--- src/rtl/video_timing_pkg.sv ---
// video_timing_pkg: shared types, default raster timing and config validation
package video_timing_pkg;
  localparam int CW = 12;
  localparam int DEF_H_ACT = 640;
  localparam int DEF_H_FP_END = 664;
  localparam int DEF_H_SY_END = 720;
  localparam int DEF_H_TOT = 800;
  localparam int DEF_V_ACT = 480;
  localparam int DEF_V_FP_END = 483;
  localparam int DEF_V_SY_END = 487;
  localparam int DEF_V_TOT = 500;
  typedef enum logic {IDLE, RUN} vtg_state_e;
  typedef struct packed {
    logic [CW-1:0] tot;
    logic [CW-1:0] sy_end;
    logic [CW-1:0] fp_end;
    logic [CW-1:0] act;
  } axis_cfg_t;
  typedef struct packed {
    axis_cfg_t h;
    axis_cfg_t v;
    logic hpol;
    logic vpol;
  } vtg_cfg_t;
  function automatic logic axis_valid(axis_cfg_t a);
    return a.act != '0 && a.act <= a.fp_end && a.fp_end < a.sy_end && a.sy_end < a.tot;
  endfunction
endpackage

--- src/rtl/video_timing_if.sv ---
// video_timing_if: config strobe bus and raster outputs (line irq under VIDEO_TIMING_LINE_IRQ_EN)
interface video_timing_if;
  import video_timing_pkg::*;
  logic enable, cfg_wr, cfg_hpol, cfg_vpol, cfg_pending, cfg_err;
  logic [4*CW-1:0] cfg_h, cfg_v;
  logic hsync, vsync, hblank, vblank, de, sol, sof;
  logic [CW-1:0] x, y;
`ifdef VIDEO_TIMING_LINE_IRQ_EN
  logic [CW-1:0] line_cmp;
  logic line_irq;
`endif
  modport master (
`ifdef VIDEO_TIMING_LINE_IRQ_EN
    output line_cmp, input line_irq,
`endif
    output enable, cfg_wr, cfg_h, cfg_v, cfg_hpol, cfg_vpol,
    input cfg_pending, cfg_err, hsync, vsync, hblank, vblank, de, x, y, sol, sof
  );
  modport slave (
`ifdef VIDEO_TIMING_LINE_IRQ_EN
    input line_cmp, output line_irq,
`endif
    input enable, cfg_wr, cfg_h, cfg_v, cfg_hpol, cfg_vpol,
    output cfg_pending, cfg_err, hsync, vsync, hblank, vblank, de, x, y, sol, sof
  );
endinterface

--- src/rtl/video_axis_counter.sv ---
// video_axis_counter: one raster axis counter with decode of its next value
module video_axis_counter import video_timing_pkg::*; (
  input  logic aclk,
  input  logic areset,
  input  logic run,
  input  logic adv,
  input  logic [CW-1:0] tot,
  input  logic [CW-1:0] act,
  input  logic [CW-1:0] fp_end,
  input  logic [CW-1:0] sy_end,
  output logic [CW-1:0] cnt,
  output logic [CW-1:0] cnt_nxt,
  output logic blank,
  output logic sync_raw,
  output logic wrap
);
  assign wrap = adv && cnt >= tot - CW'(1);
  assign cnt_nxt = !run || wrap ? '0 : adv ? cnt + CW'(1) : cnt;
  assign blank = !run || cnt_nxt >= act;
  assign sync_raw = run && cnt_nxt >= fp_end && cnt_nxt < sy_end;
  // count register; decode above is of the value it is about to take
  always_ff @(posedge aclk) cnt <= areset ? '0 : cnt_nxt;
endmodule

--- src/rtl/video_timing_gen.sv ---
// video_timing_gen: programmable raster timing generator, optional line irq via VIDEO_TIMING_LINE_IRQ_EN
module video_timing_gen import video_timing_pkg::*; #(
  parameter int H_ACT = DEF_H_ACT,
  parameter int H_FP_END = DEF_H_FP_END,
  parameter int H_SY_END = DEF_H_SY_END,
  parameter int H_TOT = DEF_H_TOT,
  parameter int V_ACT = DEF_V_ACT,
  parameter int V_FP_END = DEF_V_FP_END,
  parameter int V_SY_END = DEF_V_SY_END,
  parameter int V_TOT = DEF_V_TOT
) (
  input logic aclk,
  input logic areset,
  video_timing_if.slave vt
);
  localparam vtg_cfg_t DEF_CFG = {CW'(H_TOT), CW'(H_SY_END), CW'(H_FP_END), CW'(H_ACT),
                                  CW'(V_TOT), CW'(V_SY_END), CW'(V_FP_END), CW'(V_ACT), 2'b00};
  vtg_state_e state;
  vtg_cfg_t act, pend, wr_set, act_n;
  logic pend_f, run, wr_ok, h_adv, h_wrap, v_wrap, h_blank, v_blank, h_sync, v_sync;
  logic [CW-1:0] h_nxt, v_nxt;
  assign run = state == RUN;
  assign h_adv = run && vt.enable;
  assign wr_set = {vt.cfg_h, vt.cfg_v, vt.cfg_hpol, vt.cfg_vpol};
  assign wr_ok = vt.cfg_wr && axis_valid(wr_set.h) && axis_valid(wr_set.v);
  assign act_n = wr_ok && (!run || v_wrap) ? wr_set : v_wrap && pend_f ? pend : act;
  assign vt.cfg_pending = pend_f;
  video_axis_counter u_h (
    .aclk(aclk), .areset(areset), .run(vt.enable), .adv(h_adv),
    .tot(act.h.tot), .act(act_n.h.act), .fp_end(act_n.h.fp_end), .sy_end(act_n.h.sy_end),
    .cnt(vt.x), .cnt_nxt(h_nxt), .blank(h_blank), .sync_raw(h_sync), .wrap(h_wrap)
  );
  video_axis_counter u_v (
    .aclk(aclk), .areset(areset), .run(vt.enable), .adv(h_wrap),
    .tot(act.v.tot), .act(act_n.v.act), .fp_end(act_n.v.fp_end), .sy_end(act_n.v.sy_end),
    .cnt(vt.y), .cnt_nxt(v_nxt), .blank(v_blank), .sync_raw(v_sync), .wrap(v_wrap)
  );
  // run/idle FSM, config shadowing and registered raster outputs
  always_ff @(posedge aclk) begin
    if (areset) begin
      state <= IDLE;
      act <= DEF_CFG;
      pend <= DEF_CFG;
      pend_f <= 1'b0;
      vt.cfg_err <= 1'b0;
      vt.hsync <= 1'b1;
      vt.vsync <= 1'b1;
      vt.hblank <= 1'b1;
      vt.vblank <= 1'b1;
      vt.de <= 1'b0;
      vt.sol <= 1'b0;
      vt.sof <= 1'b0;
`ifdef VIDEO_TIMING_LINE_IRQ_EN
      vt.line_irq <= 1'b0;
`endif
    end else begin
      state <= vt.enable ? RUN : IDLE;
      act <= act_n;
      if (wr_ok) pend <= wr_set;
      pend_f <= run ? !v_wrap && (pend_f || wr_ok) : pend_f && !wr_ok;
      vt.cfg_err <= vt.cfg_wr && !wr_ok;
      vt.hsync <= h_sync ~^ act_n.hpol;
      vt.vsync <= v_sync ~^ act_n.vpol;
      vt.hblank <= h_blank;
      vt.vblank <= v_blank;
      vt.de <= !h_blank && !v_blank;
      vt.sol <= vt.enable && h_nxt == '0;
      vt.sof <= vt.enable && h_nxt == '0 && v_nxt == '0;
`ifdef VIDEO_TIMING_LINE_IRQ_EN
      vt.line_irq <= vt.enable && h_nxt == '0 && v_nxt == vt.line_cmp;
`endif
    end
  end
endmodule

--- src/flat_wrapper.sv ---
// flat-port wrapper written by rule: the top's interface ports become plain ports
module video_timing_gen_flat import video_timing_pkg::*;
#(
  parameter int H_ACT = DEF_H_ACT,
  parameter int H_FP_END = DEF_H_FP_END,
  parameter int H_SY_END = DEF_H_SY_END,
  parameter int H_TOT = DEF_H_TOT,
  parameter int V_ACT = DEF_V_ACT,
  parameter int V_FP_END = DEF_V_FP_END,
  parameter int V_SY_END = DEF_V_SY_END,
  parameter int V_TOT = DEF_V_TOT
)
  (aclk, areset, vt_enable, vt_cfg_wr, vt_cfg_h, vt_cfg_v, vt_cfg_hpol, vt_cfg_vpol, vt_cfg_pending, vt_cfg_err, vt_hsync, vt_vsync, vt_hblank, vt_vblank, vt_de, vt_x, vt_y, vt_sol, vt_sof);
  video_timing_if vt_i ();
  input logic aclk;
  input logic areset;
  input wire logic [$bits(vt_i.enable)-1:0] vt_enable;
  input wire logic [$bits(vt_i.cfg_wr)-1:0] vt_cfg_wr;
  input wire logic [$bits(vt_i.cfg_h)-1:0] vt_cfg_h;
  input wire logic [$bits(vt_i.cfg_v)-1:0] vt_cfg_v;
  input wire logic [$bits(vt_i.cfg_hpol)-1:0] vt_cfg_hpol;
  input wire logic [$bits(vt_i.cfg_vpol)-1:0] vt_cfg_vpol;
  output wire logic [$bits(vt_i.cfg_pending)-1:0] vt_cfg_pending;
  output wire logic [$bits(vt_i.cfg_err)-1:0] vt_cfg_err;
  output wire logic [$bits(vt_i.hsync)-1:0] vt_hsync;
  output wire logic [$bits(vt_i.vsync)-1:0] vt_vsync;
  output wire logic [$bits(vt_i.hblank)-1:0] vt_hblank;
  output wire logic [$bits(vt_i.vblank)-1:0] vt_vblank;
  output wire logic [$bits(vt_i.de)-1:0] vt_de;
  output wire logic [$bits(vt_i.x)-1:0] vt_x;
  output wire logic [$bits(vt_i.y)-1:0] vt_y;
  output wire logic [$bits(vt_i.sol)-1:0] vt_sol;
  output wire logic [$bits(vt_i.sof)-1:0] vt_sof;
  assign vt_i.enable = vt_enable;
  assign vt_i.cfg_wr = vt_cfg_wr;
  assign vt_i.cfg_h = vt_cfg_h;
  assign vt_i.cfg_v = vt_cfg_v;
  assign vt_i.cfg_hpol = vt_cfg_hpol;
  assign vt_i.cfg_vpol = vt_cfg_vpol;
  assign vt_cfg_pending = vt_i.cfg_pending;
  assign vt_cfg_err = vt_i.cfg_err;
  assign vt_hsync = vt_i.hsync;
  assign vt_vsync = vt_i.vsync;
  assign vt_hblank = vt_i.hblank;
  assign vt_vblank = vt_i.vblank;
  assign vt_de = vt_i.de;
  assign vt_x = vt_i.x;
  assign vt_y = vt_i.y;
  assign vt_sol = vt_i.sol;
  assign vt_sof = vt_i.sof;
  video_timing_gen #(.H_ACT(H_ACT), .H_FP_END(H_FP_END), .H_SY_END(H_SY_END), .H_TOT(H_TOT), .V_ACT(V_ACT), .V_FP_END(V_FP_END), .V_SY_END(V_SY_END), .V_TOT(V_TOT)) u_core (.aclk(aclk), .areset(areset), .vt(vt_i));
endmodule
--- config.mk ---
export PLATFORM = asap7
export DESIGN_NAME = video_timing_gen_flat
export DESIGN_NICKNAME = d
export VERILOG_FILES = /design/src/rtl/video_timing_pkg.sv /design/src/rtl/video_timing_if.sv /design/src/rtl/video_axis_counter.sv /design/src/rtl/video_timing_gen.sv /design/src/flat_wrapper.sv
export SDC_FILE = /design/constraint.sdc
export NUM_CORES = 1
export LEC_CHECK = 0
export BUFFER_PORTS_ARGS = -buffer_cell BUFx2_ASAP7_75t_R
export CAP_MARGIN = 20
export CORE_ASPECT_RATIO = 1.5
export CORE_UTILIZATION = 55
export CORNER = WC
export CTS_BUF_LIST = BUFx4_ASAP7_75t_R
export CTS_CLUSTER_DIAMETER = 50
export DETAILED_ROUTE_END_ITERATION = 7
export PLACE_DENSITY = 0.87
export SKIP_CTS_REPAIR_TIMING = 1
export SYNTH_ARGS = -nofsm -noshare
export SYNTH_HDL_FRONTEND = slang
export SYNTH_SLANG_ARGS = --single-unit
--- constraint.sdc ---
# times in ps, capacitances in fF
create_clock -name aclk -period 3090 [get_ports aclk]
set_input_delay 618 -clock aclk [delete_from_list [all_inputs] [get_ports aclk]]
set_output_delay 618 -clock aclk [all_outputs]
set_load 0.5 [all_outputs]
--- asap7_excerpts/config.mk ---
# From asap7/config.mk (excerpt)
# The design's config.mk overrides what is set with ?=.
export DONT_USE_CELLS          = *x1p*_ASAP7* *xp*_ASAP7*
export DONT_USE_CELLS          += SDF* ICG*
export IO_PLACER_H             ?= M4
export IO_PLACER_V             ?= M5
export MIN_ROUTING_LAYER       ?= M2
export MIN_CLK_ROUTING_LAYER   ?= M4
export MAX_ROUTING_LAYER       ?= M7
--- asap7_excerpts/tech.lef ---
# From asap7/lef/asap7_tech_1x_201209.lef (excerpt)
LAYER M1
  TYPE ROUTING ;
  DIRECTION VERTICAL ;
  PITCH 0.036 ;
  WIDTH 0.018 ;
END M1
LAYER M2
  TYPE ROUTING ;
  DIRECTION HORIZONTAL ;
  WIDTH 0.018 ;
  PITCH 0.045 0.036 ;
END M2
LAYER M3
  TYPE ROUTING ;
  DIRECTION VERTICAL ;
  PITCH 0.036 ;
  WIDTH 0.018 ;
END M3
LAYER M4
  TYPE ROUTING ;
  DIRECTION HORIZONTAL ;
  PITCH 0.048 ;
  WIDTH 0.024 ;
END M4
LAYER M5
  TYPE ROUTING ;
  DIRECTION VERTICAL ;
  PITCH 0.048 ;
  WIDTH 0.024 ;
END M5
LAYER M6
  TYPE ROUTING ;
  DIRECTION HORIZONTAL ;
  PITCH 0.064 ;
  WIDTH 0.032 ;
END M6
LAYER M7
  TYPE ROUTING ;
  DIRECTION VERTICAL ;
  PITCH 0.064 ;
  WIDTH 0.032 ;
  TYPE ROUTING ;
  DIRECTION VERTICAL ;
END M7
# From asap7/lef/asap7sc7p5t_28_R_1x_220121a.lef (excerpt)
SITE asap7sc7p5t
  CLASS CORE ;
  SIZE 0.054 BY 0.270 ;
END asap7sc7p5t
--- asap7_excerpts/setRC.tcl ---
# From asap7/setRC.tcl (excerpt)
# Resistance in kohm and capacitance in fF, per um of wire. Final timing uses extracted values instead.
set_layer_rc -layer M2 -resistance 4.62311E-02 -capacitance 1.84542E-01
set_layer_rc -layer M3 -resistance 3.63251E-02 -capacitance 1.53955E-01
set_layer_rc -layer M4 -resistance 2.03083E-02 -capacitance 1.89434E-01
set_layer_rc -layer M5 -resistance 1.93005E-02 -capacitance 1.71593E-01
set_layer_rc -layer M6 -resistance 1.18619E-02 -capacitance 1.76146E-01
set_layer_rc -layer M7 -resistance 1.25311E-02 -capacitance 1.47030E-01
set_wire_rc -signal -resistance 3.23151E-02 -capacitance 1.73323E-01
set_wire_rc -clock -resistance 5.13971E-02 -capacitance 1.44549E-01
--- asap7_excerpts/cells.lib ---
/* Parts of the Liberty data used for synthesis and timing (excerpt, values as in the source).
   Cells: for some kinds of gate, the type with the most instances after synthesis (run 1). Some
   cells of the worst setup path after layout (run 1) are included. Delay tables are given for some
   arcs of that path, cut to the rows and columns near its slews and loads. Where several tables fit
   an arc's edges, the slowest sets its delay; tables that set no delay on this path are left out.
   Further tables are examples, with their first few index points only. Units and nominal
   conditions, the same in each file, are given once. Everything else is left out. */
/* asap7/lib/NLDM/asap7sc7p5t_INVBUF_RVT_SS_nldm_220122.lib.gz */
library (asap7sc7p5t_INVBUF_RVT_SS_nldm_211120) {
  delay_model : table_lookup;
  capacitive_load_unit (1,ff);
  leakage_power_unit : "1pW";
  time_unit : "1ps";
  voltage_unit : "1V";
  nom_temperature : 100;
  nom_voltage : 0.63;
  operating_conditions (PVT_0P63V_100C) {
    process : 1;
    temperature : 100;
    voltage : 0.63;
  }
  lu_table_template (delay_template_7x7_x1) {
    variable_1 : input_net_transition;
    variable_2 : total_output_net_capacitance;
  }
  cell (BUFx2_ASAP7_75t_R) {
    area : 0.0729;
    leakage_power () {
      value : 1885.9;
    }
    pin (Y) {
      direction : output;
      function : "A";
      timing () {
        related_pin : "A";
        timing_sense : positive_unate;
        timing_type : combinational;
        cell_rise (delay_template_7x7_x1) {
          index_1 ("5, 10");
          index_2 ("2.88, 5.76, 11.52, 23.04");
          values ( \
            "29.7048, 39.3654, 58.0474, 95.0163", \
            "31.6256, 41.1868, 59.9505, 96.839" \
          );
        }
      }
    }
    pin (A) {
      direction : input;
      capacitance : 0.5065;
    }
  }
}
/* asap7/lib/NLDM/asap7sc7p5t_OA_RVT_SS_nldm_211120.lib.gz */
library (asap7sc7p5t_OA_RVT_SS_nldm_211120) {
  lu_table_template (delay_template_7x7_x1) {
    variable_1 : input_net_transition;
    variable_2 : total_output_net_capacitance;
  }
  cell (OA211x2_ASAP7_75t_R) {
    area : 0.11664;
    leakage_power () {
      value : 2244.72;
    }
    pin (Y) {
      direction : output;
      function : "(A1 * B * C) + (A2 * B * C)";
    }
    pin (A1) {
      direction : input;
      capacitance : 0.452518;
    }
    pin (A2) {
      direction : input;
      capacitance : 0.481403;
    }
    pin (B) {
      direction : input;
      capacitance : 0.364942;
    }
    pin (C) {
      direction : input;
      capacitance : 0.375156;
    }
  }
  cell (OA21x2_ASAP7_75t_R) {
    area : 0.10206;
    pin (Y) {
      direction : output;
      function : "(A1 * B) + (A2 * B)";
      timing () {
        related_pin : "A1";
        timing_sense : positive_unate;
        timing_type : combinational;
        cell_fall (delay_template_7x7_x1) {
          index_1 ("5, 10, 20");
          index_2 ("1.44, 2.88");
          values ( \
            "36.3496, 41.6444", \
            "37.5927, 42.8843", \
            "39.8877, 45.1951" \
          );
        }
      }
    }
    pin (A1) {
      direction : input;
      capacitance : 0.513005;
    }
    pin (A2) {
      direction : input;
      capacitance : 0.542924;
    }
    pin (B) {
      direction : input;
      capacitance : 0.531608;
    }
  }
}
/* asap7/lib/NLDM/asap7sc7p5t_SEQ_RVT_SS_nldm_220123.lib */
library (asap7sc7p5t_SEQ_RVT_SS_nldm_220123) {
  power_lut_template (passive_power_template_7x1) {
    variable_1 : input_transition_time;
  }
  cell (DFFHQNx1_ASAP7_75t_R) {
    area : 0.2916;
    leakage_power () {
      value : 3148.24;
    }
    pin (QN) {
      direction : output;
      function : "IQN";
    }
    pin (CLK) {
      direction : input;
      capacitance : 0.446638;
      internal_power () {
        when : "(!D * !QN)";
        fall_power (passive_power_template_7x1) {
          index_1 ("5, 10");
          values ( \
            "0.451302, 0.449199" \
          );
        }
      }
    }
    pin (D) {
      direction : input;
      capacitance : 0.524726;
    }
    ff (IQN,IQNN) {
      clocked_on : "CLK";
      next_state : "!D";
    }
  }
}
/* asap7/lib/NLDM/asap7sc7p5t_SIMPLE_RVT_SS_nldm_211120.lib.gz */
library (asap7sc7p5t_SIMPLE_RVT_SS_nldm_211120) {
  lu_table_template (delay_template_7x7_x1) {
    variable_1 : input_net_transition;
    variable_2 : total_output_net_capacitance;
  }
  power_lut_template (power_template_7x7_x1) {
    variable_1 : input_transition_time;
    variable_2 : total_output_net_capacitance;
  }
  cell (AND5x1_ASAP7_75t_R) {
    area : 0.11664;
    pin (Y) {
      direction : output;
      function : "(A * B * C * D * E)";
      timing () {
        related_pin : "A";
        timing_sense : positive_unate;
        timing_type : combinational;
        cell_rise (delay_template_7x7_x1) {
          index_1 ("10, 20, 40");
          index_2 ("5.76, 11.52, 23.04");
          values ( \
            "85.2722, 123.07, 196.967", \
            "87.4629, 125.267, 199.185", \
            "92.9698, 130.766, 204.685" \
          );
        }
      }
    }
    pin (A) {
      direction : input;
      capacitance : 0.481024;
    }
    pin (B) {
      direction : input;
      capacitance : 0.433086;
    }
    pin (C) {
      direction : input;
      capacitance : 0.431762;
    }
    pin (D) {
      direction : input;
      capacitance : 0.431474;
    }
    pin (E) {
      direction : input;
      capacitance : 0.469494;
    }
  }
  cell (NAND2x1_ASAP7_75t_R) {
    area : 0.08748;
    leakage_power () {
      value : 1019.9;
    }
    pin (Y) {
      direction : output;
      function : "(!A) + (!B)";
      timing () {
        related_pin : "A";
        timing_sense : negative_unate;
        timing_type : combinational;
        cell_rise (delay_template_7x7_x1) {
          index_1 ("10, 20, 40");
          index_2 ("0.72, 1.44");
          values ( \
            "16.7544, 21.5823", \
            "20.3222, 25.1208", \
            "27.0473, 32.5429" \
          );
        }
      }
      internal_power () {
        related_pin : "B";
        rise_power (power_template_7x7_x1) {
          index_1 ("5, 10, 20");
          index_2 ("0.72, 1.44");
          values ( \
            "0.154834, 0.159677", \
            "0.148475, 0.154539", \
            "0.143537, 0.146808" \
          );
        }
      }
    }
    pin (A) {
      direction : input;
      capacitance : 0.924899;
    }
    pin (B) {
      direction : input;
      capacitance : 0.924444;
    }
  }
  cell (OR4x1_ASAP7_75t_R) {
    area : 0.10206;
    pin (Y) {
      direction : output;
      function : "(A) + (B) + (C) + (D)";
      timing () {
        related_pin : "D";
        timing_sense : positive_unate;
        timing_type : combinational;
        cell_fall (delay_template_7x7_x1) {
          index_1 ("5, 10, 20");
          index_2 ("0.72, 1.44");
          values ( \
            "56.8821, 63.1783", \
            "57.9101, 64.2198", \
            "59.705, 66.0229" \
          );
        }
      }
    }
    pin (A) {
      direction : input;
      capacitance : 0.553988;
    }
    pin (B) {
      direction : input;
      capacitance : 0.50988;
    }
    pin (C) {
      direction : input;
      capacitance : 0.505853;
    }
    pin (D) {
      direction : input;
      capacitance : 0.524946;
    }
  }
  cell (XNOR2x2_ASAP7_75t_R) {
    area : 0.16038;
    pin (Y) {
      direction : output;
      function : "(A * B) + (!A * !B)";
      timing () {
        related_pin : "A";
        timing_sense : negative_unate;
        timing_type : combinational;
        when : "!B";
        cell_fall (delay_template_7x7_x1) {
          index_1 ("20, 40, 80, 160");
          index_2 ("1.44, 2.88");
          values ( \
            "55.9613, 61.532", \
            "62.1239, 67.681", \
            "70.9354, 76.5282", \
            "83.8612, 89.4026" \
          );
        }
      }
    }
    pin (A) {
      direction : input;
      capacitance : 0.902191;
    }
    pin (B) {
      direction : input;
      capacitance : 0.858791;
    }
  }
}
# == Yosys cells after proc, flatten, opt, wreduce, memory -nomap -nowiden ==
# Index checks and enable logic that the tools add are counted.
# op_classes
n_reduce_logical,40
bitwise,2
muxes,8
n_addsub,4
magnitude_cmp,14
# op_table
cell,n
$mux 98,2
$ge 12x12->1,6
$lt 12x12->1,6
$mux 12,4
$add 12x1->12 const B,2
$le 12x12->1,2
$logic_not 12->1,2
$reduce_bool 12->1,2
$sub 12x1->12 const B,2
$logic_and 1x1->1,23
$logic_not 1->1,6
$logic_or 1x1->1,6
$mux 1,2
$reduce_bool 2->1,1
$xnor 1x1->1,2
# totals
register_bits,230
input_bits,102
out_inout_bits,33

# == Logic depth before layout (Yosys ltp) ==
# Gate-level depths: netlist (run 1).
# logic_depth
depth_word,12
mapped_depth,21
ltp_nobuf,15

# == Modules after synthesis ==
# A second synthesis (run 1) with hierarchy kept.
# unflattened
cells_unflattened,2032
area_unflattened_um2,237.406
# modules_own_cells
module,cells_per_inst,instances,seq_area_each_um2,area_each_um2
video_timing_gen,1490,1,60.070,175.266
video_axis_counter,271,2,3.499,31.070

# == Worst setup path before layout (run 1) ==
# OpenSTA, ideal clock, no wires.
# synth_timing
path_kind,input port to flip-flop
start,in vt_cfg_h[5]
end,reg u_core.vt.vblank (netlist name)
slack_ps,1645.2
arrival_ps,1414.9
path_buffers,2
cell_stages,17
setup_time_ps,29.9
path_cell_list,OR4x1 OR5x1 OR5x1 AND4x1 OA211x2 AND4x1 OA211x2 BUFx3 BUFx3 OA211x2 AO31x2 OA21x2 OR4x1 OR3x1 AO211x2 OA211x2 NAND3x1
# synth_between
elab_chain_cells,10
word_cells_on_any_way,11
# synth_lines
element,line_no,text
start: declaration,flat_wrapper.sv:19,input wire logic [$bits(vt_i.cfg_h)-1:0] vt_cfg_h;
$le 12x12->1 or $reduce_bool 12->1 (tied branches),video_timing_pkg.sv:26,return a.act != '0 && a.act <= a.fp_end && a.fp_end < a.sy_end && a.sy_end < a.tot;
$logic_and 1x1->1 (*) (3 in series),video_timing_pkg.sv:26,
$logic_and 1x1->1 (*) (2 in series),video_timing_gen.sv:25,assign wr_ok = vt.cfg_wr && axis_valid(wr_set.h) && axis_valid(wr_set.v);
$logic_and 1x1->1 (*),video_timing_gen.sv:26,assign act_n = wr_ok && (!run || v_wrap) ? wr_set : v_wrap && pend_f ? pend : act;
$mux 98 (*),video_timing_gen.sv:26,
$ge 12x12->1 (*),video_axis_counter.sv:19,assign blank = !run || cnt_nxt >= act;
$logic_or 1x1->1 (*),video_axis_counter.sv:19,
# Every way passes the cells marked *; elsewhere a longest branch is shown, timed or not.
# A chain may end at the register's enable or synchronous reset.

# == Worst setup path in the final report (run 1) ==
# layout_timing
start,in vt_cfg_v[33]
end,reg u_core.vt.hsync (netlist name)
# layout_between
elab_chain_cells,10
word_cells_on_any_way,12
# layout_lines
element,line_no,text
start: declaration,flat_wrapper.sv:20,input wire logic [$bits(vt_i.cfg_v)-1:0] vt_cfg_v;
$lt 12x12->1,video_timing_pkg.sv:26,
$logic_and 1x1->1,video_timing_pkg.sv:26,
$logic_and 1x1->1 (*),video_timing_pkg.sv:26,
$logic_and 1x1->1 (*),video_timing_gen.sv:25,
$logic_and 1x1->1 (*),video_timing_gen.sv:26,
$mux 98 (*),video_timing_gen.sv:26,
$ge 12x12->1,video_axis_counter.sv:20,assign sync_raw = run && cnt_nxt >= fp_end && cnt_nxt < sy_end;
$logic_and 1x1->1 (2 in series),video_axis_counter.sv:20,
$xnor 1x1->1 (*),video_timing_gen.sv:62,vt.hsync <= h_sync ~^ act_n.hpol;
# Marks and branches as above.

# == Use of the excerpt's cells after synthesis (run 1) ==
# synth_cell_usage
cell,n,total_area_um2
NAND2x1,262,22.920
DFFHQNx1,230,67.068
OA211x2,169,19.712
BUFx2,168,12.247
XNOR2x2,72,11.547
OA21x2,46,4.695
OR4x1,23,2.347
AND5x1,18,2.100
types not in the excerpt (39),916,89.886
total,1904,232.522

# == Worst setup path after layout (run 1), arc by arc ==
# Loads are pin plus wire capacitance. Wire resistance can move a delay away from a plain table lookup.
# layout_path_start
path_kind,input port to flip-flop
input_arrival_ps,618.0
# layout_path_arcs
cell,arc,edges,wire_delay_in_ps,input_transition_ps,fanout,load_fF,cell_delay_ps,t_out_ps
BUFx2,A->Y,rise->rise,0.1,0.2,6,6.07,37.7,655.8
XNOR2x2,A->Y,rise->fall,2.0,51.2,1,0.46,60.8,718.7
OA211x2,C->Y,fall->fall,0.0,14.0,2,2.50,62.7,781.4
NAND2x1,A->Y,fall->rise,0.3,29.9,2,1.19,27.0,808.8
AND5x1,A->Y,rise->rise,0.0,30.3,1,0.62,56.6,865.4
OA211x2,C->Y,rise->rise,0.1,23.9,1,0.66,40.2,905.6
AND5x1,E->Y,rise->rise,0.1,16.9,2,1.20,64.3,970.0
AND2x2,B->Y,rise->rise,0.0,31.2,2,1.92,38.2,1008.3
OAI21x1,B->Y,rise->fall,0.1,24.8,21,14.12,73.5,1081.8
BUFx2,A->Y,fall->fall,6.8,173.0,43,32.80,137.3,1225.9
OA211x2,C->Y,fall->fall,19.5,199.3,2,1.49,118.6,1364.0
OA221x2,A1->Y,fall->fall,0.1,30.2,1,0.71,56.6,1420.7
OA21x2,A1->Y,fall->fall,0.1,18.3,1,0.82,37.2,1458.0
OR4x1,D->Y,fall->fall,0.1,14.5,1,0.71,58.6,1516.7
AND3x1,C->Y,fall->fall,0.1,21.8,2,2.58,37.8,1554.6
OR5x1,B->Y,fall->fall,0.5,31.8,1,0.70,68.0,1623.1
OA21x2,B->Y,fall->fall,0.1,28.2,1,0.58,30.5,1653.7
# layout_path_end
arrival_ps,1653.8
required_time_ps,3222.9
slack_ps,1569.2

==> results of run 1 <==
area by class of cell:
| class | instances | area [sq um] |
|---|---|---|
| clock buffer | 54 | 5.511 |
| clock inverter | 9 | 0.5686 |
| fill | 2066 | 175.1 |
| inverter | 165 | 7.261 |
| multi-input combinational | 1316 | 143.5 |
| sequential | 230 | 67.07 |
| tap | 184 | 5.365 |
| timing repair buffer | 153 | 11.49 |
cells in the final DEF, fill, tap and decap left out, drive strengths merged, types with 13 or more instances in the layout:
master,count
AOI22,13
OA211,169
AO22,18
OR2,48
NOR2,44
OAI21,13
AND2,123
OA21,46
AND4,24
AO31,27
AND5,19
OR3,53
BUF,207
DFFHQN,230
XOR2,26
AND3,40
INV,174
XNOR2,76
AO21,159
NAND2,262
AOI21,16
MAJ,20
AO221,15
OR4,23
OA22,16
worst max-delay path, stage by stage:
cell and delay, ps:
BUFx2_ASAP7_75t_R 38, XNOR2x2_ASAP7_75t_R 61, OA211x2_ASAP7_75t_R 63, NAND2x1_ASAP7_75t_R 27
AND5x1_ASAP7_75t_R 57, OA211x2_ASAP7_75t_R 40, AND5x1_ASAP7_75t_R 64, AND2x2_ASAP7_75t_R 38
OAI21x1_ASAP7_75t_R 73, BUFx2_ASAP7_75t_R 137, OA211x2_ASAP7_75t_R 119, OA221x2_ASAP7_75t_R 57
OA21x2_ASAP7_75t_R 37, OR4x1_ASAP7_75t_R 59, AND3x1_ASAP7_75t_R 38, OR5x1_ASAP7_75t_R 68
OA21x2_ASAP7_75t_R 31
power by group:
part	leakage (nW)	total (mW)	internal (mW)	switching, mW
combinational	2580	0.0212	0.00837	0.0102
sequential	642	0.0721	0.0708	0.000659
clock	96.5	0.0504	0.0249	0.0254
total	3320	0.144	0.104	0.0362
path summary, 6_finish.rpt:
| kind | from | end | slack, ps | depth (start not counted) |
|---|---|---|---|---|
| max | vt_cfg_v[33] | u_core.vt.hsync | 1569 | 17 |
| min | u_core.pend[9] | u_core.pend[9] | 106 | 2 |
| max reg2reg | u_core.act[87] | u_core.vt.hsync | 1796 | 16 |
| min reg2reg | u_core.pend[9] | u_core.pend[9] | 106 | 2 |
logic make-up after synthesis:
kind of cell               after synthesis  share of synthesized area
and+or+nand+nor                        661                     0.2606
AOI/OAI and AO/OA                      533                     0.2743
xor gates and xnor gates               102                    0.07073
buffers and inverters                  358                    0.09462
DFF                                    230                     0.2884
adders and majority gates               20                    0.01129
routing by layer:
layer | GRT usage | vias up | part of all wire
M7 | 0 | - | 0
M6 | 0 | 0 | 0.00068
M5 | 0.05146 | 6 | 0.058
M4 | 0.03709 | 238 | 0.14
M3 | 0.2986 | 1596 | 0.51
M2 | 0.2741 | 9549 | 0.29
M1 | - | 6558 | -
flip-flops by register name (all words and copies together), names as in the netlist, 12 cells and up:
signal / count
u_core.act: 98
u_core.pend: 98
u_core.u_h.cnt: 12
u_core.u_v.cnt: 12
through the flow:
stage                     hold WS (ps)  utilization  power (mW)
after global routing             108.4       0.5789      0.1467
after CTS                        105.0       0.5789      0.1432
after floorplan                  101.2            -     0.09067
after global placement           103.3       0.5643     0.09534
after detailed placement         103.3       0.5643     0.09553
final                            105.7       0.5789      0.1437
==> insert_results.sql, run 1 <==
INSERT INTO impl_metrics (metric_group, metric, value, unit) VALUES
('place', 'placed_area', '234.7', 'sq um'),
('routing', 'wl_per_cell', '2.791', 'um'),
('synthesis', 'postSynth.topFlopCell', 'DFFHQNx1_ASAP7_75t_R', ''),
('synthesis', 'yosys_warnings', '1', ''),
('worst_setup_path', 'cp_max_fo', '43', ''),
('routing', 'm4RoutedLength', '841', 'um'),
('timing', 'setup_viol', '0', ''),
('synthesis', 'ys_async_sr_fraction', '0', ''),
('layout', 'antennaDiodeCount', '0', ''),
('timing', 'hold_viol_final', '0', ''),
('timing', 'timing.fmax', '0.6575', 'GHz'),
('routing', 'drt_first_pass_iters', '6', ''),
('timing', 'finalSetupTns', '0', 'ps'),
('worst_setup_path', 'worstPathRequired', '3223', 'ps'),
('power', 'vdd_ir_drop_max', '0.2082', 'mV'),
('timing', 'timing_worst_slew_pin_value', '272.7', 'ps'),
('layout', 'finish.instance_area', '240.7', 'sq um'),
('timing', 'drv_slew', '0', ''),
('timing', 'slew_headroom', '0.1478', ''),
('power', 'static-leakage-power', '3317', 'nW'),
('place', 'gp_routability_congestion', '0.5993', ''),
('synthesis', 'synth.lib_cells_used.distinct', '47', ''),
('global_route', 'all_layer_gr_usage', '0.1364', ''),
('worst_setup_path', 'critical_path_arrival', '1654', 'ps'),
('synthesis', 'syn-instance-count', '1904', ''),
('layout', 'drive_gt1_frac', '0.4069', ''),
('synthesis', 'postSynthRegisterBits', '230', ''),
('global_route', 'first_pass_grt_wire_length', '8742', 'um'),
('global_route', 'grt_overflow', '0', ''),
('synthesis', 'avgSynthCellArea', '0.1221', 'sq um'),
('timing', 'timing.clock.skew', '15.48', 'ps'),
('cts', 'ctsHtreeMaxLevel', '2', ''),
('synthesis', 'synth_top_cells_by_area', 'DFFHQNx1_ASAP7_75t_R 29%, NAND2x1_ASAP7_75t_R 9.9%, OA211x2_ASAP7_75t_R 8.5%', ''),
('routing', 'vias_per_cell', '8.502', ''),
('synthesis', 'synth_largest_type_area_fraction', '0.2884', ''),
('layout', 'fin_cells', '2111', ''),
('power', 'power.density', '597.0', 'nW/um^2'),
('timing', 'final_period_minus_worst_setup_slack', '1521', 'ps'),
('synthesis', 'synth_top_area_cell', 'DFFHQNx1_ASAP7_75t_R', ''),
('routing', 'm2_length', '1704', 'um'),
('place', 'place.detailed.hpwl', '4296', 'um'),
('synthesis', 'yosysSeqAreaShare', '0.2884', ''),
('place', 'place_ws', '1453', 'ps'),
('floorplan', 'num_io_pins', '135', ''),
('timing', 'rsz0062_at_grt', 'no', ''),
('floorplan', 'die_h', '27.18', 'um'),
('floorplan', 'floorplan.core_area', '415.8', 'sq um'),
('global_route', 'number_of_global_route_vias_before_repair', '16340', ''),
('worst_setup_path', 'worst_setup_path_start_kind', 'input port', ''),
('floorplan', 'initial_utilization', '0.5592', ''),
('worst_setup_path', 'worstSetupEndpointType', 'flip-flop', ''),
('cts', 'tritoncts.num_buffers', '39', ''),
('floorplan', 'floorplan.die_area', '510.7', 'sq um'),
('min_path', 'worst_hold_path_type', 'reg2reg', ''),
('flow_run', 'cap_violations', '0', ''),
('cts', 'clkSlewWorstSetupHoldPaths', '27', 'ps'),
('status', 'run_status', 'finished, final reports clean', ''),
('routing', 'detail_route.wirelength', '5891', 'um'),
('timing', 'final_critical_path_setup_slack', '1569', 'ps'),
('synthesis', 'post-synth-top-count-cell', 'NAND2x1_ASAP7_75t_R', ''),
('cts', 'tritoncts', 'done', ''),
('floorplan', 'fp.dieW', '18.79', 'um'),
('routing', 'detailroute.wirelength.m3', '2999', 'um'),
('routing', 'final_routed_drc_violation_total', '0', ''),
('synthesis', 'syn_nets', '2006', ''),
('layout', 'final_nets', '2007', ''),
('cts', 'clock_sink_count', '230', ''),
('routing', 'vias', '17950', ''),
('cts', 'root_buffer', 'BUFx4_ASAP7_75t_R', ''),
('place', 'input_output_buffers', '134', ''),
('routing', 'drt-initial-drc-count', '403', ''),
('routing', 'antenna_left', '0', ''),
('cts', 'clock_latency', '142', 'ps'),
('place', 'placed_cells', '2048', ''),
('worst_setup_path', 'setup.worst_path.class', 'in2reg', ''),
('timing', 'fin_crit_sh', '0.4922', ''),
('floorplan', 'placement_rows', '92', ''),
('global_route', 'pin_count_of_the_biggest_net_entering_global_routing', '87', ''),
('cts', 'max-clock-path-buffers', '3', ''),
('synthesis', 'synth.top_cells.by_count', '262 x NAND2x1_ASAP7_75t_R, 230 x DFFHQNx1_ASAP7_75t_R, 169 x OA211x2_ASAP7_75t_R, 168 x BUFx2_ASAP7_75t_R, 165 x INVx1_ASAP7_75t_R', ''),
('synthesis', 'syn_area', '232.5', 'sq um'),
('layout', 'area.growth.synth_to_final', '3.530', '%');
No activity file was read; power rests on OpenSTA's default activity.
==> inputs of run 2 (changes only) <==
==> constraint.sdc (replaced) <==
# times in ps, capacitances in fF
create_clock -name aclk -period 1430 [get_ports aclk]
set_input_delay 286 -clock aclk [delete_from_list [all_inputs] [get_ports aclk]]
set_output_delay 286 -clock aclk [all_outputs]
set_load 0.5 [all_outputs]
==> insert_results.sql, run 2 (synthesis gave the netlist of run 1 again) <==
INSERT INTO impl_metrics (metric_group, metric, value, unit) VALUES
('timing', 'final_critical_path_setup_slack', '198.8', 'ps'),
('layout', 'leading_cell_type_in_the_layout_fill_and_taps_excluded', 'NAND2x1_ASAP7_75t_R', ''),
('layout', 'fin_cells', '2117', ''),
('cts', 'tritoncts.num_buffers', '38', ''),
('global_route', 'number_of_global_route_vias_before_repair', '16470', ''),
('layout', 'finalCoreUtilization', '0.5804', ''),
('place', 'input_output_buffers', '134', ''),
('global_route', 'pin_count_of_the_biggest_net_entering_global_routing', '109', ''),
('floorplan', 'floorplan.die_area', '510.7', 'sq um'),
('routing', 'drt-initial-drc-count', '412', ''),
('power', 'power.density', '1281', 'nW/um^2'),
('worst_setup_path', 'worst_setup_path_start_kind', 'flip-flop', ''),
('flow_run', 'cap_violations', '0', ''),
('timing', 'slew_headroom', '0.1011', ''),
('layout', 'antennaDiodeCount', '0', ''),
('routing', 'final_routed_drc_violation_total', '0', ''),
('floorplan', 'initial_utilization', '0.5592', ''),
('worst_setup_path', 'critical_path_arrival', '1363', 'ps'),
('timing', 'timing.clock.skew', '10.43', 'ps'),
('routing', 'vias_per_cell', '8.564', ''),
('cts', 'root_buffer', 'BUFx4_ASAP7_75t_R', ''),
('timing', 'timing_worst_slew_pin_value', '287.7', 'ps'),
('place', 'gp_routability_congestion', '0.6230', ''),
('layout', 'layout.filler_cells', '2083', ''),
('timing', 'drv_slew', '0', ''),
('worst_setup_path', 'setup.worst_path.class', 'reg2reg', ''),
('floorplan', 'floorplan.core_area', '415.8', 'sq um'),
('place', 'place.detailed.hpwl', '4304', 'um'),
('timing', 'hold_viol_final', '0', ''),
('min_path', 'worst_hold_path_type', 'reg2reg', ''),
('routing', 'wl_per_cell', '2.815', 'um'),
('floorplan', 'fp.dieW', '18.79', 'um'),
('power', 'vdd_ir_drop_max', '0.4752', 'mV'),
('place', 'place_ws', '125.1', 'ps'),
('cts', 'tritoncts', 'done', ''),
('power', 'static-leakage-power', '3332', 'nW'),
('layout', 'reg.largest.list', 'u_core.act (98), u_core.pend (98)', ''),
('cts', 'max-clock-path-buffers', '3', ''),
('worst_setup_path', 'worstSetupEndpointType', 'flip-flop', ''),
('layout', 'mostFrequentLayoutCells', '262 x NAND2x1_ASAP7_75t_R, 230 x DFFHQNx1_ASAP7_75t_R, 169 x OA211x2_ASAP7_75t_R', ''),
('worst_setup_path', 'worstPathRequired', '1562', 'ps'),
('timing', 'fin_crit_sh', '0.8609', ''),
('min_path', 'worstHoldPathCells', '2', ''),
('worst_setup_path', 'cp_max_fo', '20', ''),
('cts', 'clock_latency', '140', 'ps'),
('global_route', 'grt_overflow', '0', ''),
('routing', 'detail_route.wirelength', '5960', 'um'),
('cts', 'ctsHtreeMaxLevel', '2', ''),
('floorplan', 'die_h', '27.18', 'um'),
('worst_setup_path', 'r2r.worst_path.cells', '16', ''),
('global_route', 'all_layer_gr_usage', '0.1385', ''),
('cts', 'clkSlewWorstSetupHoldPaths', '29', 'ps'),
('layout', 'area.growth.synth_to_final', '3.787', '%'),
('floorplan', 'num_io_pins', '135', ''),
('layout', 'final_nets', '2010', ''),
('timing', 'hold-worst-slack', '106.1', 'ps'),
('layout', 'sequential_cell_area', '67.07', 'sq um'),
('timing', 'rsz0062_at_grt', 'no', ''),
('cts', 'clock_sink_count', '230', ''),
('routing', 'drt_first_pass_iters', '4', ''),
('timing', 'setup_viol', '0', ''),
('place', 'placed_cells', '2052', ''),
('routing', 'vias', '18130', ''),
('timing', 'finalSetupTns', '0', 'ps'),
('routing', 'antenna_left', '0', ''),
('floorplan', 'placement_rows', '92', ''),
('timing', 'timing.fmax', '0.8122', 'GHz'),
('layout', 'drive_gt1_frac', '0.4087', ''),
('global_route', 'first_pass_grt_wire_length', '8895', 'um'),
('layout', 'multi_input_comb_area', '143.5', 'sq um'),
('timing', 'final_period_minus_worst_setup_slack', '1231', 'ps'),
('status', 'run_status', 'finished, final reports clean', '');
[run 2: final timing paths]
path	from	end	slack (ps)
worst min-delay path	u_core.pend[78]	u_core.pend[78]	106
worst max-delay path	u_core.act[87]	u_core.vt.vsync	199
worst max register to register	u_core.act[87]	u_core.vt.vsync	199
worst min register to register	u_core.pend[78]	u_core.pend[78]	106
[run 2: worst max-delay path, stage by stage (launching register included)]
cell                  delay (ps)
DFFHQNx1_ASAP7_75t_R         122
AND5x2_ASAP7_75t_R           100
AND5x1_ASAP7_75t_R            72
XNOR2x2_ASAP7_75t_R           61
XNOR2x1_ASAP7_75t_R           31
OR4x1_ASAP7_75t_R             60
AO21x1_ASAP7_75t_R            72
AOI21x1_ASAP7_75t_R          137
OAI21x1_ASAP7_75t_R          125
BUFx2_ASAP7_75t_R             90
AO31x2_ASAP7_75t_R            46
XOR2x2_ASAP7_75t_R            53
AND5x1_ASAP7_75t_R            64
AND4x1_ASAP7_75t_R            46
AO221x1_ASAP7_75t_R           47
AND5x1_ASAP7_75t_R            67
AOI21x1_ASAP7_75t_R           17
[run 2: report_power, final]
| part | leakage, nW | internal [mW] | switching [mW] | total (mW) |
|---|---|---|---|---|
| clock network | 98.8 | 0.0556 | 0.0554 | 0.111 |
| logic | 2590 | 0.0181 | 0.0224 | 0.0431 |
| registers | 642 | 0.153 | 0.00125 | 0.155 |
| total | 3330 | 0.227 | 0.0791 | 0.309 |
[run 2: routing by layer]
layer / track usage / routed length, um / vias up
M7: 0 / 0 / -
M6: 0 / 0 / 0
M5: 0.03970 / 240 / 0
M4: 0.02799 / 775 / 185
M3: 0.3139 / 3181 / 1546
M2: 0.2854 / 1763 / 9834
M1: - / - / 6564
[run 2: cell type report]
| type | instances | share of cell area |
|---|---|---|
| Tap cell | 184 | 0.02223 |
| Timing Repair Buffer | 157 | 0.04942 |
| Multi-Input combinational cell | 1316 | 0.5945 |
| Clock buffer | 56 | 0.02368 |
| Clock inverter | 9 | 0.002175 |
| Inverter | 165 | 0.03009 |
| Sequential cell | 230 | 0.2779 |
[run 2: per-stage QoR]
step | total power, mW | area [sq um]
2_1_floorplan | 0.1920 | 232.5
3_3_place_gp | 0.2023 | 235.1
3_5_place_dp | 0.2028 | 235.1
4_1_cts | 0.3078 | 241.3
5_1_grt | 0.3150 | 241.3
6_report | 0.3091 | 241.3
==> inputs of run 3 (changes only) <==
--- a/config.mk
+++ b/config.mk
@@ -7,14 +7,16 @@
 export LEC_CHECK = 0
 export BUFFER_PORTS_ARGS = -buffer_cell BUFx2_ASAP7_75t_R
 export CAP_MARGIN = 20
+export CELL_PAD_IN_SITES_DETAIL_PLACEMENT = 0
+export CELL_PAD_IN_SITES_GLOBAL_PLACEMENT = 1
 export CORE_ASPECT_RATIO = 1.5
-export CORE_UTILIZATION = 55
+export CORE_MARGIN = 1
+export CORE_UTILIZATION = 49
 export CORNER = WC
 export CTS_BUF_LIST = BUFx4_ASAP7_75t_R
 export CTS_CLUSTER_DIAMETER = 50
 export DETAILED_ROUTE_END_ITERATION = 7
-export PLACE_DENSITY = 0.87
-export SKIP_CTS_REPAIR_TIMING = 1
+export PLACE_DENSITY = 0.94
 export SYNTH_ARGS = -nofsm -noshare
 export SYNTH_HDL_FRONTEND = slang
 export SYNTH_SLANG_ARGS = --single-unit
==> insert_results.sql, run 3 (synthesis gave the netlist of run 1 again) <==
INSERT INTO impl_metrics (metric_group, metric, value, unit) VALUES
('global_route', 'pin_count_of_the_biggest_net_entering_global_routing', '97', ''),
('min_path', 'worst_hold_path_type', 'reg2reg', ''),
('timing', 'timing_worst_slew_pin_value', '287.3', 'ps'),
('power', 'netSwitchingFraction', '0.2618', ''),
('floorplan', 'initial_utilization', '0.4961', ''),
('timing', 'rsz0062_at_grt', 'no', ''),
('floorplan', 'placement_rows', '98', ''),
('cts', 'ctsHtreeMaxLevel', '2', ''),
('routing', 'm4RoutedLength', '689', 'um'),
('power', 'static-leakage-power', '3322', 'nW'),
('place', 'place_ws', '95.89', 'ps'),
('power', 'power_report.internal_total', '0.2224', 'mW'),
('cts', 'cts_hold_buffers', '0', ''),
('worst_setup_path', 'worstSetupEndpointType', 'flip-flop', ''),
('power', 'netSwitchingPower', '0.08004', 'mW'),
('cts', 'tritoncts', 'done', ''),
('layout', 'multi_input_comb_area', '143.5', 'sq um'),
('worst_setup_path', 'worst_setup_path_start_kind', 'input port', ''),
('floorplan', 'floorplan.core_area', '468.7', 'sq um'),
('routing', 'final_routed_drc_violation_total', '0', ''),
('place', 'gp_routability_congestion', '0.6080', ''),
('cts', 'post_cts_resized', '0', ''),
('worst_setup_path', 'worstPathRequired', '1566', 'ps'),
('cts', 'clock_sink_count', '230', ''),
('routing', 'm2_length', '1968', 'um'),
('global_route', 'all_layer_gr_usage', '0.1271', ''),
('power', 'p_clk_frac', '0.352', ''),
('layout', 'area.growth.synth_to_final', '3.768', '%'),
('layout', 'mostFrequentLayoutCells', '262 x NAND2x1_ASAP7_75t_R, 230 x DFFHQNx1_ASAP7_75t_R, 169 x OA211x2_ASAP7_75t_R', ''),
('timing', 'fin_crit_sh', '0.8432', ''),
('status', 'run_status', 'finished, final reports clean', ''),
('worst_setup_path', 'cp_max_fo', '28', ''),
('cts', 'tritoncts.num_buffers', '40', ''),
('cts', 'root_buffer', 'BUFx4_ASAP7_75t_R', ''),
('power', 'share_of_total_power_in_sequential_cells', '0.507', ''),
('timing', 'final_period_minus_worst_setup_slack', '1206', 'ps'),
('floorplan', 'num_io_pins', '135', ''),
('timing', 'final_critical_path_setup_slack', '224.2', 'ps'),
('power', 'comb_power_share', '0.142', ''),
('timing', 'timing.clock.skew', '13.07', 'ps'),
('timing', 'timing.fmax', '0.8293', 'GHz'),
('timing', 'finalSetupTns', '0', 'ps'),
('cts', 'clock_latency', '143', 'ps'),
('timing', 'drv_slew', '0', ''),
('cts', 'cts.repair_timing.setup_buffer_count', '0', ''),
('timing', 'slew_headroom', '0.1023', ''),
('layout', 'drive_gt1_frac', '0.4081', ''),
('place', 'input_output_buffers', '134', ''),
('routing', 'detailroute.wirelength.m3', '3264', 'um'),
('global_route', 'first_pass_grt_wire_length', '9045', 'um'),
('global_route', 'grt_overflow', '0', ''),
('routing', 'vias_per_cell', '8.489', ''),
('cts', 'max-clock-path-buffers', '3', ''),
('timing', 'hold_viol_final', '0', ''),
('power', 'vdd_ir_drop_max', '0.4170', 'mV'),
('floorplan', 'floorplan.die_area', '567.4', 'sq um'),
('worst_setup_path', 'setup.worst_path.class', 'in2reg', ''),
('layout', 'reg.largest.list', 'u_core.act (98), u_core.pend (98)', ''),
('routing', 'wl_per_cell', '2.912', 'um'),
('cts', 'clkSlewWorstSetupHoldPaths', '29', 'ps'),
('layout', 'sequential_cell_area', '67.07', 'sq um'),
('routing', 'drt-initial-drc-count', '444', ''),
('routing', 'drt_first_pass_iters', '4', ''),
('layout', 'final_nets', '2013', ''),
('routing', 'detail_route.wirelength', '6194', 'um'),
('flow_run', 'cap_violations', '0', ''),
('layout', 'antennaDiodeCount', '0', ''),
('power', 'power.density', '1267', 'nW/um^2'),
('floorplan', 'die_h', '28.68', 'um'),
('floorplan', 'fp.dieW', '19.79', 'um'),
('layout', 'layout.filler_cells', '2410', ''),
('layout', 'leading_cell_type_in_the_layout_fill_and_taps_excluded', 'NAND2x1_ASAP7_75t_R', ''),
('worst_setup_path', 'critical_path_arrival', '1342', 'ps'),
('global_route', 'number_of_global_route_vias_before_repair', '16100', ''),
('place', 'place.detailed.hpwl', '4467', 'um'),
('routing', 'antenna_left', '0', ''),
('timing', 'setup_viol', '0', ''),
('routing', 'vias', '18060', '');
run 3: changes by cell type in the layout (fill, tap and decap cells not counted), sizes merged:
cell,previous run,this run
INV,174,176
BUF,213,209
run 3: layer usage:
layer | GRT usage | part of all wire
M6 | 0 | 0
M3 | 0.2860 | 0.53
M4 | 0.02603 | 0.11
M5 | 0.03951 | 0.044
M2 | 0.2606 | 0.32
M7 | 0 | 0
run 3: path summary, 6_finish.rpt:
path                   from              end  slack (ps)  depth (start not counted)
max             vt_cfg_v[4]  u_core.vt.hsync         224                         17
min          u_core.pend[9]   u_core.pend[9]         106                          2
max reg2reg  u_core.act[87]  u_core.vt.hsync         226                         16
min reg2reg  u_core.pend[9]   u_core.pend[9]         106                          2
run 3: stage by stage:
step	std cells	instance area, sq um	total power [mW]	utilization	hold WS, ps
floorplan	1904	232.5	0.1920	-	101.2
global placement	2065	235.4	0.2028	0.5023	103.4
detailed placement	2065	235.4	0.2031	0.5023	104.5
CTS	2127	241.3	0.3050	0.5148	105.1
global route	2127	241.3	0.3121	0.5148	105.9
finish	2127	241.3	0.3057	0.5148	105.8
run 3: worst max-delay path: stages:
cell and delay (ps):
BUFx2_ASAP7_75t_R 37, OR4x1_ASAP7_75t_R 61, OR5x1_ASAP7_75t_R 75, OR5x1_ASAP7_75t_R 84, AND4x1_ASAP7_75t_R 33, OA211x2_ASAP7_75t_R 54, AND4x1_ASAP7_75t_R 37, OA211x2_ASAP7_75t_R 117
OAI21x1_ASAP7_75t_R 94, BUFx2_ASAP7_75t_R 111, AO31x2_ASAP7_75t_R 60, XNOR2x2_ASAP7_75t_R 59, AO21x1_ASAP7_75t_R 34, OR4x1_ASAP7_75t_R 56, AND3x1_ASAP7_75t_R 34, OR5x1_ASAP7_75t_R 66
OA21x2_ASAP7_75t_R 30
run 3: layout make-up:
class	count	area share
clock inverter	11	0.002780
timing repair buffer	158	0.04931
multi-input combinational	1316	0.5946
sequential	230	0.2780
tap	196	0.02369
clock buffer	51	0.02157
inverter	165	0.03009
run 3: power by group through the flow:
stage | Combinational (mW) | Clock [mW] | Sequential, mW
after floorplan | 0.0318 | 0 | 0.160
after global placement | 0.0424 | 0 | 0.160
after detailed placement | 0.0427 | 0 | 0.160
after CTS | 0.0428 | 0.107 | 0.155
after global routing | 0.0445 | 0.113 | 0.155
final | 0.0433 | 0.107 | 0.155
